`src/rtl/vector_add_sched_if.sv`:
```
// Command, input-row, adder and output-stream signals of vector_add_sched.
// Perf counter wires exist only when VADD_SCHED_PERF_EN is defined.
interface vector_add_sched_if #(
    parameter int DATA_WIDTH = 16,
    parameter int LENGTH     = 4,
    parameter int CNT_W      = 16
);
    localparam int VW = LENGTH * DATA_WIDTH;

    logic             cmd_valid;
    logic             cmd_ready;
    logic [CNT_W-1:0] cmd_rows;
    logic [VW-1:0]    cmd_bias;
    logic             in_valid;
    logic             in_ready;
    logic [VW-1:0]    in_x;
    logic             adder_en;
    logic [VW-1:0]    adder_x;
    logic [VW-1:0]    adder_bias;
    logic [VW-1:0]    adder_result;
    logic             out_valid;
    logic             out_ready;
    logic [VW-1:0]    out_data;
    logic             busy;
    logic             done;
`ifdef VADD_SCHED_PERF_EN
    logic [31:0]      perf_stall_cnt;
    logic [31:0]      perf_busy_cnt;
`endif

    modport master (
        output cmd_valid, cmd_rows, cmd_bias, in_valid, in_x, adder_result, out_ready,
        input  cmd_ready, in_ready, adder_en, adder_x, adder_bias, out_valid, out_data, busy, done
`ifdef VADD_SCHED_PERF_EN
        , input perf_stall_cnt, perf_busy_cnt
`endif
    );

    modport slave (
        input  cmd_valid, cmd_rows, cmd_bias, in_valid, in_x, adder_result, out_ready,
        output cmd_ready, in_ready, adder_en, adder_x, adder_bias, out_valid, out_data, busy, done
`ifdef VADD_SCHED_PERF_EN
        , output perf_stall_cnt, perf_busy_cnt
`endif
    );
endinterface

```
`src/rtl/vector_add_sched.sv`:
```
// Bias-add sequencer: streams rows into a fixed-latency vector adder, credit-protects the output FIFO.
// Optional perf counters under macro VADD_SCHED_PERF_EN.
module vector_add_sched #(
    parameter int DATA_WIDTH = 16,
    parameter int LENGTH     = 4,
    parameter int ADD_LAT    = 3,
    parameter int OUT_DEPTH  = 4,
    parameter int CNT_W      = 16
) (
    input  logic clk,
    input  logic reset,
    vector_add_sched_if.slave bus
);
    localparam int PW = $clog2(OUT_DEPTH);
    localparam int CW = $clog2(OUT_DEPTH + 1);

    typedef enum logic [1:0] {IDLE, RUN, DRAIN, DONE} state_t;

    state_t                              state, state_nxt;
    logic [CNT_W-1:0]                    rows, issued_cnt, retired_cnt;
    logic [LENGTH-1:0][DATA_WIDTH-1:0]   bias_q, x_q;
    // bit 0 marks the operand register, bits 1..ADD_LAT the adder stages
    logic [ADD_LAT:0]                    vld_pipe;
    logic [CW-1:0]                       inflight, fifo_count;
    logic [OUT_DEPTH-1:0][LENGTH-1:0][DATA_WIDTH-1:0] mem;
    logic [PW-1:0]                       wr_ptr, rd_ptr;
    logic                                adv, accept, in_rdy, issue, retire, pop, credit_ok;

    assign adv       = (state == RUN) || (state == DRAIN);
    assign accept    = (state == IDLE) && bus.cmd_valid;
    assign credit_ok = ({1'b0, inflight} + {1'b0, fifo_count}) < (CW+1)'(OUT_DEPTH);
    assign in_rdy    = (state == RUN) && (issued_cnt < rows) && credit_ok;
    assign issue     = in_rdy && bus.in_valid;
    assign retire    = adv && vld_pipe[ADD_LAT];
    assign pop       = bus.out_valid && bus.out_ready;

    assign bus.cmd_ready  = (state == IDLE);
    assign bus.in_ready   = in_rdy;
    assign bus.adder_en   = adv;
    assign bus.adder_x    = x_q;
    assign bus.adder_bias = bias_q;
    assign bus.out_valid  = (fifo_count != '0);
    assign bus.out_data   = mem[rd_ptr];
    assign bus.busy       = adv;
    assign bus.done       = (state == DONE);

    always_comb begin
        state_nxt = state;
        case (state)
            IDLE:  if (accept) state_nxt = (bus.cmd_rows == '0) ? DONE : RUN;
            RUN:   if (issue && (issued_cnt + CNT_W'(1)) == rows) state_nxt = DRAIN;
            DRAIN: if (retired_cnt == rows && inflight == '0 && fifo_count == '0) state_nxt = DONE;
            DONE:  state_nxt = IDLE;
            default: state_nxt = IDLE;
        endcase
    end

    always_ff @(posedge clk or negedge reset) begin
        if (!reset) state <= IDLE;
        else        state <= state_nxt;
    end

    always_ff @(posedge clk or negedge reset) begin
        if (!reset) begin
            rows        <= '0;
            issued_cnt  <= '0;
            retired_cnt <= '0;
            bias_q      <= '0;
            x_q         <= '0;
            vld_pipe    <= '0;
            inflight    <= '0;
        end else begin
            if (accept) begin
                rows        <= bus.cmd_rows;
                bias_q      <= bus.cmd_bias;
                issued_cnt  <= '0;
                retired_cnt <= '0;
            end else begin
                if (issue)  issued_cnt  <= issued_cnt + CNT_W'(1);
                if (retire) retired_cnt <= retired_cnt + CNT_W'(1);
            end
            if (issue) x_q      <= bus.in_x;
            if (adv)   vld_pipe <= {vld_pipe[ADD_LAT-1:0], issue};
            inflight <= inflight + CW'(issue) - CW'(retire);
        end
    end

    // Output FIFO: written by the retiring pipeline slot, registered head (no fall-through)
    always_ff @(posedge clk or negedge reset) begin
        if (!reset) begin
            wr_ptr     <= '0;
            rd_ptr     <= '0;
            fifo_count <= '0;
        end else begin
            if (retire) wr_ptr <= (wr_ptr == PW'(OUT_DEPTH-1)) ? '0 : wr_ptr + PW'(1);
            if (pop)    rd_ptr <= (rd_ptr == PW'(OUT_DEPTH-1)) ? '0 : rd_ptr + PW'(1);
            fifo_count <= fifo_count + CW'(retire) - CW'(pop);
        end
    end

    always_ff @(posedge clk) begin
        if (retire) mem[wr_ptr] <= bus.adder_result;
    end

    a_no_overflow: assert property (@(posedge clk) disable iff (!reset)
        !(retire && fifo_count == CW'(OUT_DEPTH)));

`ifdef VADD_SCHED_PERF_EN
    logic [31:0] stall_q, busyc_q;

    always_ff @(posedge clk or negedge reset) begin
        if (!reset) begin
            stall_q <= '0;
            busyc_q <= '0;
        end else if (accept) begin
            stall_q <= '0;
            busyc_q <= '0;
        end else begin
            if (state == RUN && bus.in_valid && !in_rdy && stall_q != '1) stall_q <= stall_q + 32'd1;
            if (adv && busyc_q != '1) busyc_q <= busyc_q + 32'd1;
        end
    end

    assign bus.perf_stall_cnt = stall_q;
    assign bus.perf_busy_cnt  = busyc_q;
`endif
endmodule
```
`src/flat_wrapper.sv`:
```
// flat-port wrapper written by rule: the top's interface ports become plain ports
module vector_add_sched_flat 
#(
    parameter int DATA_WIDTH = 16,
    parameter int LENGTH     = 4,
    parameter int ADD_LAT    = 3,
    parameter int OUT_DEPTH  = 4,
    parameter int CNT_W      = 16
)
  (clk, reset, bus_cmd_valid, bus_cmd_rows, bus_cmd_bias, bus_in_valid, bus_in_x, bus_adder_result, bus_out_ready, bus_cmd_ready, bus_in_ready, bus_adder_en, bus_adder_x, bus_adder_bias, bus_out_valid, bus_out_data, bus_busy, bus_done);
  vector_add_sched_if #(.DATA_WIDTH(DATA_WIDTH), .LENGTH(LENGTH), .CNT_W(CNT_W)) bus_i ();
  input  logic clk;
  input  logic reset;
  input wire logic [$bits(bus_i.cmd_valid)-1:0] bus_cmd_valid;
  input wire logic [$bits(bus_i.cmd_rows)-1:0] bus_cmd_rows;
  input wire logic [$bits(bus_i.cmd_bias)-1:0] bus_cmd_bias;
  input wire logic [$bits(bus_i.in_valid)-1:0] bus_in_valid;
  input wire logic [$bits(bus_i.in_x)-1:0] bus_in_x;
  input wire logic [$bits(bus_i.adder_result)-1:0] bus_adder_result;
  input wire logic [$bits(bus_i.out_ready)-1:0] bus_out_ready;
  output wire logic [$bits(bus_i.cmd_ready)-1:0] bus_cmd_ready;
  output wire logic [$bits(bus_i.in_ready)-1:0] bus_in_ready;
  output wire logic [$bits(bus_i.adder_en)-1:0] bus_adder_en;
  output wire logic [$bits(bus_i.adder_x)-1:0] bus_adder_x;
  output wire logic [$bits(bus_i.adder_bias)-1:0] bus_adder_bias;
  output wire logic [$bits(bus_i.out_valid)-1:0] bus_out_valid;
  output wire logic [$bits(bus_i.out_data)-1:0] bus_out_data;
  output wire logic [$bits(bus_i.busy)-1:0] bus_busy;
  output wire logic [$bits(bus_i.done)-1:0] bus_done;
  assign bus_i.cmd_valid = bus_cmd_valid;
  assign bus_i.cmd_rows = bus_cmd_rows;
  assign bus_i.cmd_bias = bus_cmd_bias;
  assign bus_i.in_valid = bus_in_valid;
  assign bus_i.in_x = bus_in_x;
  assign bus_i.adder_result = bus_adder_result;
  assign bus_i.out_ready = bus_out_ready;
  assign bus_cmd_ready = bus_i.cmd_ready;
  assign bus_in_ready = bus_i.in_ready;
  assign bus_adder_en = bus_i.adder_en;
  assign bus_adder_x = bus_i.adder_x;
  assign bus_adder_bias = bus_i.adder_bias;
  assign bus_out_valid = bus_i.out_valid;
  assign bus_out_data = bus_i.out_data;
  assign bus_busy = bus_i.busy;
  assign bus_done = bus_i.done;
  vector_add_sched #(.DATA_WIDTH(DATA_WIDTH), .LENGTH(LENGTH), .ADD_LAT(ADD_LAT), .OUT_DEPTH(OUT_DEPTH), .CNT_W(CNT_W)) u_core (.clk(clk), .reset(reset), .bus(bus_i));
endmodule
```
`config.mk`:
```
export PLATFORM = asap7
export DESIGN_NAME = vector_add_sched_flat
export DESIGN_NICKNAME = d
export VERILOG_FILES = /design/src/rtl/vector_add_sched_if.sv /design/src/rtl/vector_add_sched.sv /design/src/flat_wrapper.sv
export SDC_FILE = /design/constraint.sdc
export NUM_CORES = 1
export LEC_CHECK = 0
export ABC_AREA = 0
export BUFFER_PORTS_ARGS = -buffer_cell BUFx4_ASAP7_75t_R
export CORE_MARGIN = 1
export CORE_UTILIZATION = 40
export CORNER = TC
export CTS_CLUSTER_DIAMETER = 5
export DETAILED_ROUTE_END_ITERATION = 10
export PLACE_DENSITY_LB_ADDON = 0.2
export SLEW_MARGIN = 20
export SYNTH_ARGS = -nofsm -noshare
export SYNTH_HDL_FRONTEND = slang
export SYNTH_SLANG_ARGS = --single-unit
```
`constraint.sdc`:
```
# times in ps, capacitances in fF
create_clock -name clk -period 505 [get_ports clk]
set_clock_uncertainty 15 [all_clocks]
set_input_delay 126.25 -clock clk [delete_from_list [all_inputs] [get_ports clk]]
set_output_delay 126.25 -clock clk [all_outputs]
set_load 2 [all_outputs]
```
==> results list, run 1 <==
* Worst Setup Start Kind: register
- Most used cells in the layout excluding fill and tap cells: AO21x1_ASAP7_75t_R, BUFx4_ASAP7_75t_R, NOR2x1_ASAP7_75t_R
- Most common cell after layout, fill and taps aside: AO21x1_ASAP7_75t_R
- Async SR Flop Fraction: 0.429
- The synthesized design spends more area on one cell type than any other, namely DFFHQNx1_ASAP7_75t_R.
- Routed WL per cell: 2.24 um
* Detailed Place HPWL: 4640 um
* Gate Count Post-Synth: 2,213
- At the end of the flow, the number of nets in the layout was between 3,000 and 4,000.
* Total routing usage reported by global routing: 0.0955
* Maximum number of pins on one net before global-route repair: just under 100
- RSZ-0062 raised after global routing: true
* Failing checks: setup timing
* Post-layout worst setup margin: -30.1 ps
- Critical Path Sink Type: output pin
- Type of the worst min-delay path: primary input to asynchronous set/reset pin
- Fraction of layout cells with a size suffix above 1: 0.325
- Number of hold violations in the final report: 0
- Number of rows created at floorplan: 101
- After detailed placement, the design holds a cell count of 2,949.
- After layout, the minimum clock period comes to 535 ps.
* Final clock period utilization by the worst path: 1.06
* Post-synthesis average cell area: roughly 0.14 sq um
- Final Setup Violations: 38
* Number of cells in the finished layout apart from fillers: 3,109
- Routed vias: ~21,000
- Once layout is complete, the utilization of the core stands at 0.522.
* Post-CTS clock slew at the launch and capture registers of the worst setup and hold paths: roughly 10 ps
- For the worst setup path, the data arrival time is slightly below 400 ps.
* Leading register cell type out of synthesis: DFFHQNx1_ASAP7_75t_R
* Fraction of the yosys area taken by sequential cells: 0.489
* Detailed-router iteration count before antenna repair: 4
- The number of pins exceeding their max-slew limit in the final report is 0.
- Worst setup timing slack at the placement stage: 50.5 ps
* Ant. Diodes: 0
- For the worst-skew pair, the clock arrives at the later sink with an insertion delay of 102 ps.
* Num CTS Buffers: 81
- The floorplan step defined a die boundary enclosing 867 sq um.
* Clock root buffer master: BUFx8_ASAP7_75t_R
* Count of yosys warnings during synthesis: 1
* Sum of routed wire length over all layers: just under 7000 um
- Maximum VDD drop: 8870 uV
* First DRT Iteration DRCs: roughly 460
- Cell leakage power: 371 nW
- Starting Density: 0.404
- The flow ran to the end, but the final reports show violations.
- Across the run, the number of max-cap violations was 0.
* Global-route wire length before repair: 10,700 um
- Fmax: 1870 MHz
- The mapped netlist covers 301 sq um.
- Number of hold buffers added after cts: 0
- Setup total negative slack on the finished layout was measured at -606 ps.
- The netlist uses 43 different library cells.
- Max_slew headroom: 0.0910
- For this run, design rule violations remaining after detail routing come to 0.
* Area inside the core boundary: 747 sq um
* WS Path Type: register to output pin
* Vias in the first global route: 20,296
- I/O Pins: 411
* Final Power: between 3 and 4 mW
- Number of storage elements in the synthesis netlist: 448
- Maximum buffer depth of the clock tree: 3
* Final RePlAce weighted congestion: 0.561
- Depth of the CTS H-tree: 3
- Measured along the x axis, the die boundary spans 29.4 um.
* Remaining global-route overflow: 0
- Area growth syn-to-layout: 29.2%
- Counting the fill cells in the layout gives 3,738.
- Measured along the y axis, the die boundary spans 29.4 um.
- Remaining antenna violation count: 0
* Number of port buffers: 410
* Cells taking the most area after synthesis: DFFHQNx1_ASAP7_75t_R, DFFASRHQNx1_ASAP7_75t_R, AO21x1_ASAP7_75t_R, NOR2x1_ASAP7_75t_R, BUFx2_ASAP7_75t_R
- Top-area cell type share of the netlist area: 0.248
* Power per cell area: between 9000 and 10,000 nW/um^2
* Required time worst endpoint: between 300 and 400 ps
* Sinks on Clock Net: 448
* Worst-Margin Slew: 291 ps
- TritonCTS built the clock tree.
- Vias per inst: around 7
* CP max FO: between 60 and 70
## power breakdown
group          switching, mW  internal [mW]  leakage (nW)
sequential            0.0208          0.916          86.4
combinational          0.413          0.413           232
clock                  0.635           1.29          52.4
## registers in the layout (all words and copies together) (netlist names)
register,flops
u_core.mem,256
u_core.wr_ptr,2
u_core.rd_ptr,2
u_core.fifo_count,3
u_core.bus.adder_bias,64
u_core.bus.adder_x,64
u_core.issued_cnt,16
u_core.rows,16
u_core.state,2
u_core.retired_cnt,16
u_core.inflight,3
u_core.vld_pipe,4
## synth_stat cells, drive strengths merged, types with 3 or more instances
cell type and instances:
OA211 86, AND3 87, OR5 5, AOI21 6, AOI211 3, DFFASRHQN 192, AO22 4, DFFHQN 256
OAI21 81, XNOR2 27, INV 224, BUF 156, AND4 5, AND5 3, AND2 89, OA21 8
NAND2 90, OR2 77, AOI22 3, XOR2 24, OR3 18, NOR2 270, AO21 469, NAND3 3
OR4 15
## final timing paths
| kind | startpoint | endpoint | slack (ps) | cells after the start |
|---|---|---|---|---|
| setup / recovery | u_core.rd_ptr[1] | bus_out_data[12] | -30 | 3 |
| hold / removal | reset | u_core.bus.adder_bias[13] | 30 | 1 |
| setup reg to reg | u_core.issued_cnt[10] | u_core.bus.adder_x[29] | 54 | 10 |
| hold reg to reg | u_core.vld_pipe[1] | u_core.vld_pipe[2] | 39 | 1 |
| max in group asynchronous | reset | u_core.bus.adder_bias[61] | 303 | 2 |
| min in group clk | bus_in_x[9] | u_core.bus.adder_x[9] | 37 | 2 |
## cells by family after synthesis
kind of cell,share of synthesized area
DFF,0.489
other,0.000145
adders and majority gates,0.00111
buffers and inverters,0.0717
AOI/OAI and AO/OA,0.214
xor gates and xnor gates,0.0272
and+or+nand+nor,0.196
## per-layer routing
| layer | track usage | vias up | wire length [um] |
|---|---|---|---|
| M2 | 0.214 | 11433 | 2630 |
| M4 | 0.0412 | 362 | 755 |
| M5 | 0.0387 | 2 | 429 |
| M1 | - | 8231 | - |
| M3 | 0.179 | 1210 | 3130 |
| M7 | 0 | - | 0 |
| M6 | 0 | 0 | 0 |
## what timing repair did
action / 4_1_cts / 5_1_grt
cloned: 0 / 1
setup buffers: 8 / 2
setup endpoints to repair: 53 / 24
pin swaps: 5 / 3
resized for setup: 11 / 7
## metrics by stage
step | instance area [sq um] | hold WS, ps
after floorplan | 310 | 40.3
after global placement | 351 | 42.2
after detailed placement | 351 | 42.8
after CTS | 388 | 29.4
after global routing | 389 | 27.9
final | 389 | 29.8
## layout make-up
cell class | instances | area (sq um) | share of cell area
tie | 192 | 8.40 | 0.0216
sequential | 448 | 147 | 0.379
tap | 253 | 7.38 | 0.0189
clock buffer | 107 | 29.9 | 0.0767
clock inverter | 41 | 6.21 | 0.0160
timing repair buffer | 459 | 47.9 | 0.123
timing repair inverter | 1 | 0.0583 | 0.000150
inverter | 224 | 9.87 | 0.0254
multi-input combinational | 1384 | 132 | 0.340
## critical path, stage by stage (launching register included)
cell	delay, ps
DFFASRHQNx1_ASAP7_75t_R	75
BUFx4f_ASAP7_75t_R	41
AO21x1_ASAP7_75t_R	61
BUFx4_ASAP7_75t_R	30
Note: power is estimated with default switching activity, not from simulation.
==> inputs of run 2 (changes only) <==
--- a/config.mk
+++ b/config.mk
@@ -12,7 +12,7 @@
 export CORNER = TC
 export CTS_CLUSTER_DIAMETER = 5
 export DETAILED_ROUTE_END_ITERATION = 10
-export PLACE_DENSITY_LB_ADDON = 0.2
+export PLACE_DENSITY_LB_ADDON = 0.15
 export SLEW_MARGIN = 20
 export SYNTH_ARGS = -nofsm -noshare
 export SYNTH_HDL_FRONTEND = slang
==> results list, run 2 (synthesis results as in run 1) <==
* Starting Density: 0.404
- Type of the worst min-delay path: primary input to asynchronous set/reset pin
* Clock root buffer master: BUFx8_ASAP7_75t_R
- Critical Path Sink Type: output pin
* CP max FO: 2
* Max-slew violation count: 0
- Total routing usage reported by global routing: 0.0964
* Failing checks: setup timing
- In this run, the number of DRC markers left after iteration 0 of detailed routing was 427.
* Number of hold violations in the final report: 0
- Ant. Diodes: 0
- End of the worst register-to-register path: u_core.retired_cnt[12]
- The clock passes through at most 3 buffers.
* Num CTS Buffers: 81
- Slowest library cell on the worst path: DFFASRHQNx1_ASAP7_75t_R
- Of the available clock period, the critical path in the final layout requires 1.02.
- In this run the critical register-to-register path is launched from u_core.state[1].
- In this run the static leakage power is 372 nW.
* Maximum VDD drop: 6260 uV
* Routed WL per cell: 2.26 um
- In this run the tool buffered the top-level ports with between 400 and 500 buffer cells.
* Vias per inst: a little under 7
- Leaving out fill and tap cells, the most frequent cell in the layout is AO21x1_ASAP7_75t_R.
* Number of rows created at floorplan: 101
- The congestion estimate from routability-driven global placement came to roughly 0.56.
- The cell family contributing the most delay on the critical path is compound AO/OA/AOI/OAI gates.
- CTS built an H-tree with a depth of 3.
- The tool flagged a number of max-cap violations equal to 0.
* WP buf/inv: 2
- DRC Markers: 0
- Sinks on Clock Net: ~450
- The final layout contains between 3,000 and 4,000 nets.
- The top cell types in the final layout, fill and taps aside, are AO21x1_ASAP7_75t_R, BUFx4_ASAP7_75t_R, NOR2x1_ASAP7_75t_R.
* Required time worst endpoint: 364 ps
* RSZ-0062 raised after global routing: true
- Vert. Die Dim: about 30 um
* Remaining global-route overflow: 0
* WS Path Type: register to output pin
* Maximum number of pins on one net before global-route repair: 114
- After clock tree synthesis, the clock-pin slew on the worst setup and hold paths is between 10 and 15 ps.
- Share of the core filled with cells: 0.524
- Filler Cells Inserted: 3,784
- The later pin in the worst-skew pair is clocked with a latency of 102 ps.
- The smallest clock period supported by the final layout is computed as 514 ps.
* Internal reg-to-reg setup slack: ~53 ps
* Result of the run: finished with violations
- Power per cell area: around 9500 nW/um^2
* Top register by number of flip-flops: u_core.mem
* Global-route wire length before repair: 10,800 um
* Max_slew headroom: 0.269
- The number of hold buffers added after CTS was 0.
- Delay of the slowest cell on the worst path: roughly 60 ps
- The first detailed-routing pass ran for 4 iterations.
* Die width: approximately 29 um
* Fraction of layout cells with a size suffix above 1: 0.326
- TritonCTS clock tree: built
- Final Setup Violations: 1
- The via count of the first global-routing pass was 20,293.
* Fmax: 1950 MHz
- Remaining antenna violation count: 0
- Worst-Margin Slew: ~230 ps
* Routed vias: between 20,000 and 25,000
* Post-layout worst setup margin: -8.87 ps
- Area inside the core boundary: between 700 and 800 sq um
- Die area: 867 sq um
- Chain of cells forming the critical path: XNOR2x2 > OA211x2 > BUFx3 > NAND2x1 > AOI221x1 > NOR2x1 > AO21x1 > AND2x2 > BUFx6f
* Area growth syn-to-layout: 29.8%
- Worst Setup Start Kind: register
- The register with the most flip-flops in the layout has 256 of them.
- Number of placed cells counting well taps: 2,953
* Crit path DAT: 373 ps
- Excluding fillers, the count of instances in the completed layout stands at 3,118.
* I/O Pins: 411
- After legalization and detailed placement, the total HPWL measured ~4600 um.
* Sum of routed wire length over all layers: ~7000 um
- Worst Reg-to-Reg Cells: 8
run 2: routing by layer:
layer	wire, um	share of wire	up-vias	track usage
M1	-	-	8247	-
M2	2700	0.38	11545	0.218
M3	3230	0.46	1151	0.184
M4	685	0.097	381	0.0387
M5	436	0.062	0	0.0361
M6	0	0	0	0
M7	0	0	-	0
run 2: worst max-delay path by stage:
stage	startpoint	end	depth (start not counted)
finish	u_core.issued_cnt[10]	bus_in_ready	9
global route	u_core.issued_cnt[10]	bus_in_ready	9
CTS	u_core.issued_cnt[11]	bus_in_ready	8
detailed placement	u_core.rows[11]	u_core.bus.adder_x[54]	8
global placement	u_core.state[1]	u_core.retired_cnt[12]	8
floorplan	u_core.issued_cnt[3]	u_core.state[1]	10
run 2: through the flow:
step	area (sq um)	setup slack, ps	power [mW]	hold WS, ps	TNS [ps]
3_3_place_gp	352	65.1	1.78	43.1	0
2_1_floorplan	310	66.6	1.48	40.3	0
3_5_place_dp	352	60.2	1.78	42.9	0
6_report	391	-8.87	3.72	12.2	-8.87
4_1_cts	390	-15.3	3.74	14.9	-15.3
5_1_grt	391	-24.0	3.84	11.8	-58.7
run 2: repair_timing:
| action | in CTS | in global routing |
|---|---|---|
| endpoints found under the setup margin | 51 | 29 |
| setup buffers | 12 | 1 |
| pin swaps | 5 | 5 |
| resized for setup | 15 | 2 |
| gates cloned | 1 | 1 |
run 2: cell type report:
class / count / area [sq um] / share of cell area
flip-flops and latches: 448 / 147 / 0.377
multi-input cells: 1384 / 132 / 0.338
repair buffers: 466 / 48.7 / 0.125
clock buffers: 109 / 29.9 / 0.0764
inverters: 224 / 9.89 / 0.0253
tie cells: 192 / 8.40 / 0.0215
well taps: 253 / 7.38 / 0.0189
clock inverters: 41 / 7.04 / 0.0180
repair inverters: 1 / 0.0583 / 0.000149
run 2: report_power, final:
part | internal [mW] | switching (mW) | total, mW | leakage [nW]
combinational | 0.427 | 0.422 | 0.850 | 233
clock | 1.29 | 0.647 | 1.94 | 52.8
sequential | 0.916 | 0.0199 | 0.936 | 86.4
total | 2.63 | 1.09 | 3.72 | 372
==> inputs of run 3 (changes only) <==
--- a/config.mk
+++ b/config.mk
@@ -10,9 +10,11 @@
 export CORE_MARGIN = 1
 export CORE_UTILIZATION = 40
 export CORNER = TC
+export CTS_BUF_LIST = BUFx16f_ASAP7_75t_R
 export CTS_CLUSTER_DIAMETER = 5
 export DETAILED_ROUTE_END_ITERATION = 10
 export PLACE_DENSITY_LB_ADDON = 0.15
+export SKIP_LAST_GASP = 1
 export SLEW_MARGIN = 20
 export SYNTH_ARGS = -nofsm -noshare
 export SYNTH_HDL_FRONTEND = slang
==> results list, run 3 (synthesis results as in run 1) <==
- The run finished with clean final reports.
* I/O Pins: 411
- Number of port buffers: roughly 400
- Across every metal layer, demand over resource in global routing totals 0.0960.
- Among all stages on the critical path, the largest delay is contributed by OA211x2_ASAP7_75t_R.
* Final Setup Violations: 0
- Remaining global-route overflow: 0
- 0 antenna diodes ended up in the layout.
* Number of hold violations in the final report: 0
- Hold repair after CTS inserted 0 buffers.
- STA classifies the critical path startpoint as a register.
- Of the cells placed in the final design, the portion with a size suffix greater than 1 is 0.324.
- Area inside the core boundary: roughly 750 sq um
- Headroom to the max-slew limit came out at 0.301.
- After clock tree synthesis, the clock-pin slew on the worst setup and hold paths is between 10 and 15 ps.
* Remaining antenna violation count: 0
- In this run the cell area measured after placement is 352 sq um.
* TritonCTS clock tree: built
- Maximum VDD drop: between 6000 and 7000 uV
- Total Nets Final: 3,008
- Entering global routing, the biggest net connects 114 pins.
- For this block, the initial DRC count from the detailed router was 402.
- For the worst flop-to-flop path, the logic depth is 8.
- The critical path runs through a total of 5 cells.
* Worst setup path start: u_core.rd_ptr[0]
- Clock root buffer master: BUFx16f_ASAP7_75t_R
* Delay of the slowest cell on the worst path: 65 ps
- In this run the critical register-to-register path is captured at u_core.retired_cnt[12].
* Chain of cells forming the critical path: BUFx6f > BUFx12f > OA211x2 > AO21x1 > BUFx4
- Together, buffers and inverters on the worst path number 3.
- Vias in the first global route: approximately 20,000
- Detailed-router iteration count before antenna repair: 4
* Top register by number of flip-flops: u_core.mem
- Crit path DAT: 363 ps
- The die is 29.4 um wide.
- CP Capture Point: bus_out_data[53]
- Starting Density: 0.404
* Vert. Die Dim: between 20 and 30 um
- Once layout is done, the placed cells without fillers occupy 388 sq um.
- The worst setup path is captured at an output pin.
* Fmax: between 1500 and 2000 MHz
- Required time worst endpoint: 364 ps
- The worst register-to-register path begins at u_core.state[1].
- DRC Markers: 0
* Number of rows created at floorplan: ~100
- For this block, the via count after detailed routing is 21,317.
* Final RePlAce weighted congestion: 0.559
- Routed WL per cell: roughly 2.2 um
- Clock tree synthesis inserted a total of ~80 buffers.
- From synthesis to final layout, the design area changed by 28.9%.
- The cell family contributing the most delay on the critical path is compound AO/OA/AOI/OAI gates.
* Flip-flop count of the largest register after layout: 256
- Most used cells in the layout excluding fill and tap cells: AO21x1_ASAP7_75t_R, BUFx4_ASAP7_75t_R, NOR2x1_ASAP7_75t_R
- In this run the register-to-register setup slack is 54 ps.
- Global-route wire length before repair: 10,700 um
- Maximum buffer depth of the clock tree: 3
- Along the worst path, the maximum fanout reaches around 110.
- Detailed placement ended at an HPWL of 4640 um.
* Final clock period utilization by the worst path: 0.999
- Power per cell area: 9330 nW/um^2
* Max-slew violation count: 0
- Max-cap violations: 0
* Type of the worst min-delay path: primary input to asynchronous set/reset pin
- RSZ-0062 raised after global routing: true
- At the pin with the least slew margin, the transition time is 224 ps.
* Vias per inst: 6.85
- WS Path Type: register to output pin
- In this run, placement finished with an instance count of 2,953.
- Depth of the CTS H-tree: 3
* Sum of routed wire length over all layers: 6980 um
* Die area: 867 sq um
- Most common cell after layout, fill and taps aside: AO21x1_ASAP7_75t_R
- The smallest clock period supported by the final layout is computed as between 500 and 600 ps.
- In this run the static leakage power is around 370 nW.
- The clock reaches the later pin of the worst-skew pair after 88 ps.
- Sinks on Clock Net: 448
- The count of cells in the finished layout, fillers not included, comes to ~3,100.
## run 3: metrics by stage
step           utilization  hold WS [ps]  power, mW  setup slack [ps]  setup TNS (ps)
3_5_place_dp         0.471          42.9       1.78              60.2               0
3_3_place_gp         0.471          43.1       1.78              65.1               0
4_1_cts              0.520          30.1       3.65             -5.86           -30.1
2_1_floorplan            -          40.3       1.48              66.6               0
6_report             0.520          27.9       3.62             0.469               0
5_1_grt              0.520          31.0       3.74             -6.18           -6.18
## run 3: final cells by class
type	count	area (sq um)
clock buffers	84	26.9
clock inverters	66	8.46
fillers	3790	358
inverters	224	9.89
multi-input cells	1384	132
flip-flops and latches	448	147
well taps	253	7.38
tie cells	192	8.40
repair buffers	463	47.8
## run 3: how the worst min path moves through the flow
stage          cells after the start                        end  slack [ps]
2_1_floorplan                      1         u_core.vld_pipe[2]          40
4_1_cts                            1  u_core.bus.adder_bias[13]          30
6_report                           1  u_core.bus.adder_bias[13]          28
3_3_place_gp                       1         u_core.vld_pipe[2]          43
5_1_grt                            1   u_core.bus.adder_bias[8]          31
3_5_place_dp                       1         u_core.vld_pipe[3]          43
## run 3: report_power, final
group	switching (mW)	internal [mW]	leakage [nW]
logic	0.411	0.410	231
clock network	0.662	1.20	50.6
registers	0.0211	0.917	86.4
total	1.09	2.53	368
## run 3: repair_timing
item / 4_1_cts / 5_1_grt
resized for setup: 3 / 5
pin swaps: 5 / 3
setup endpoints to repair: 31 / 49
setup buffers: 10 / 1
endpoints found under the hold margin: 0 / 0
## run 3: routing by layer
layer	track usage	wire (um)	vias to the layer above
M1	-	-	8239
M2	0.216	2670	11544
M3	0.183	3180	1151
M4	0.0367	672	383
M5	0.0382	447	0
M6	0	0	0
M7	0	0	-
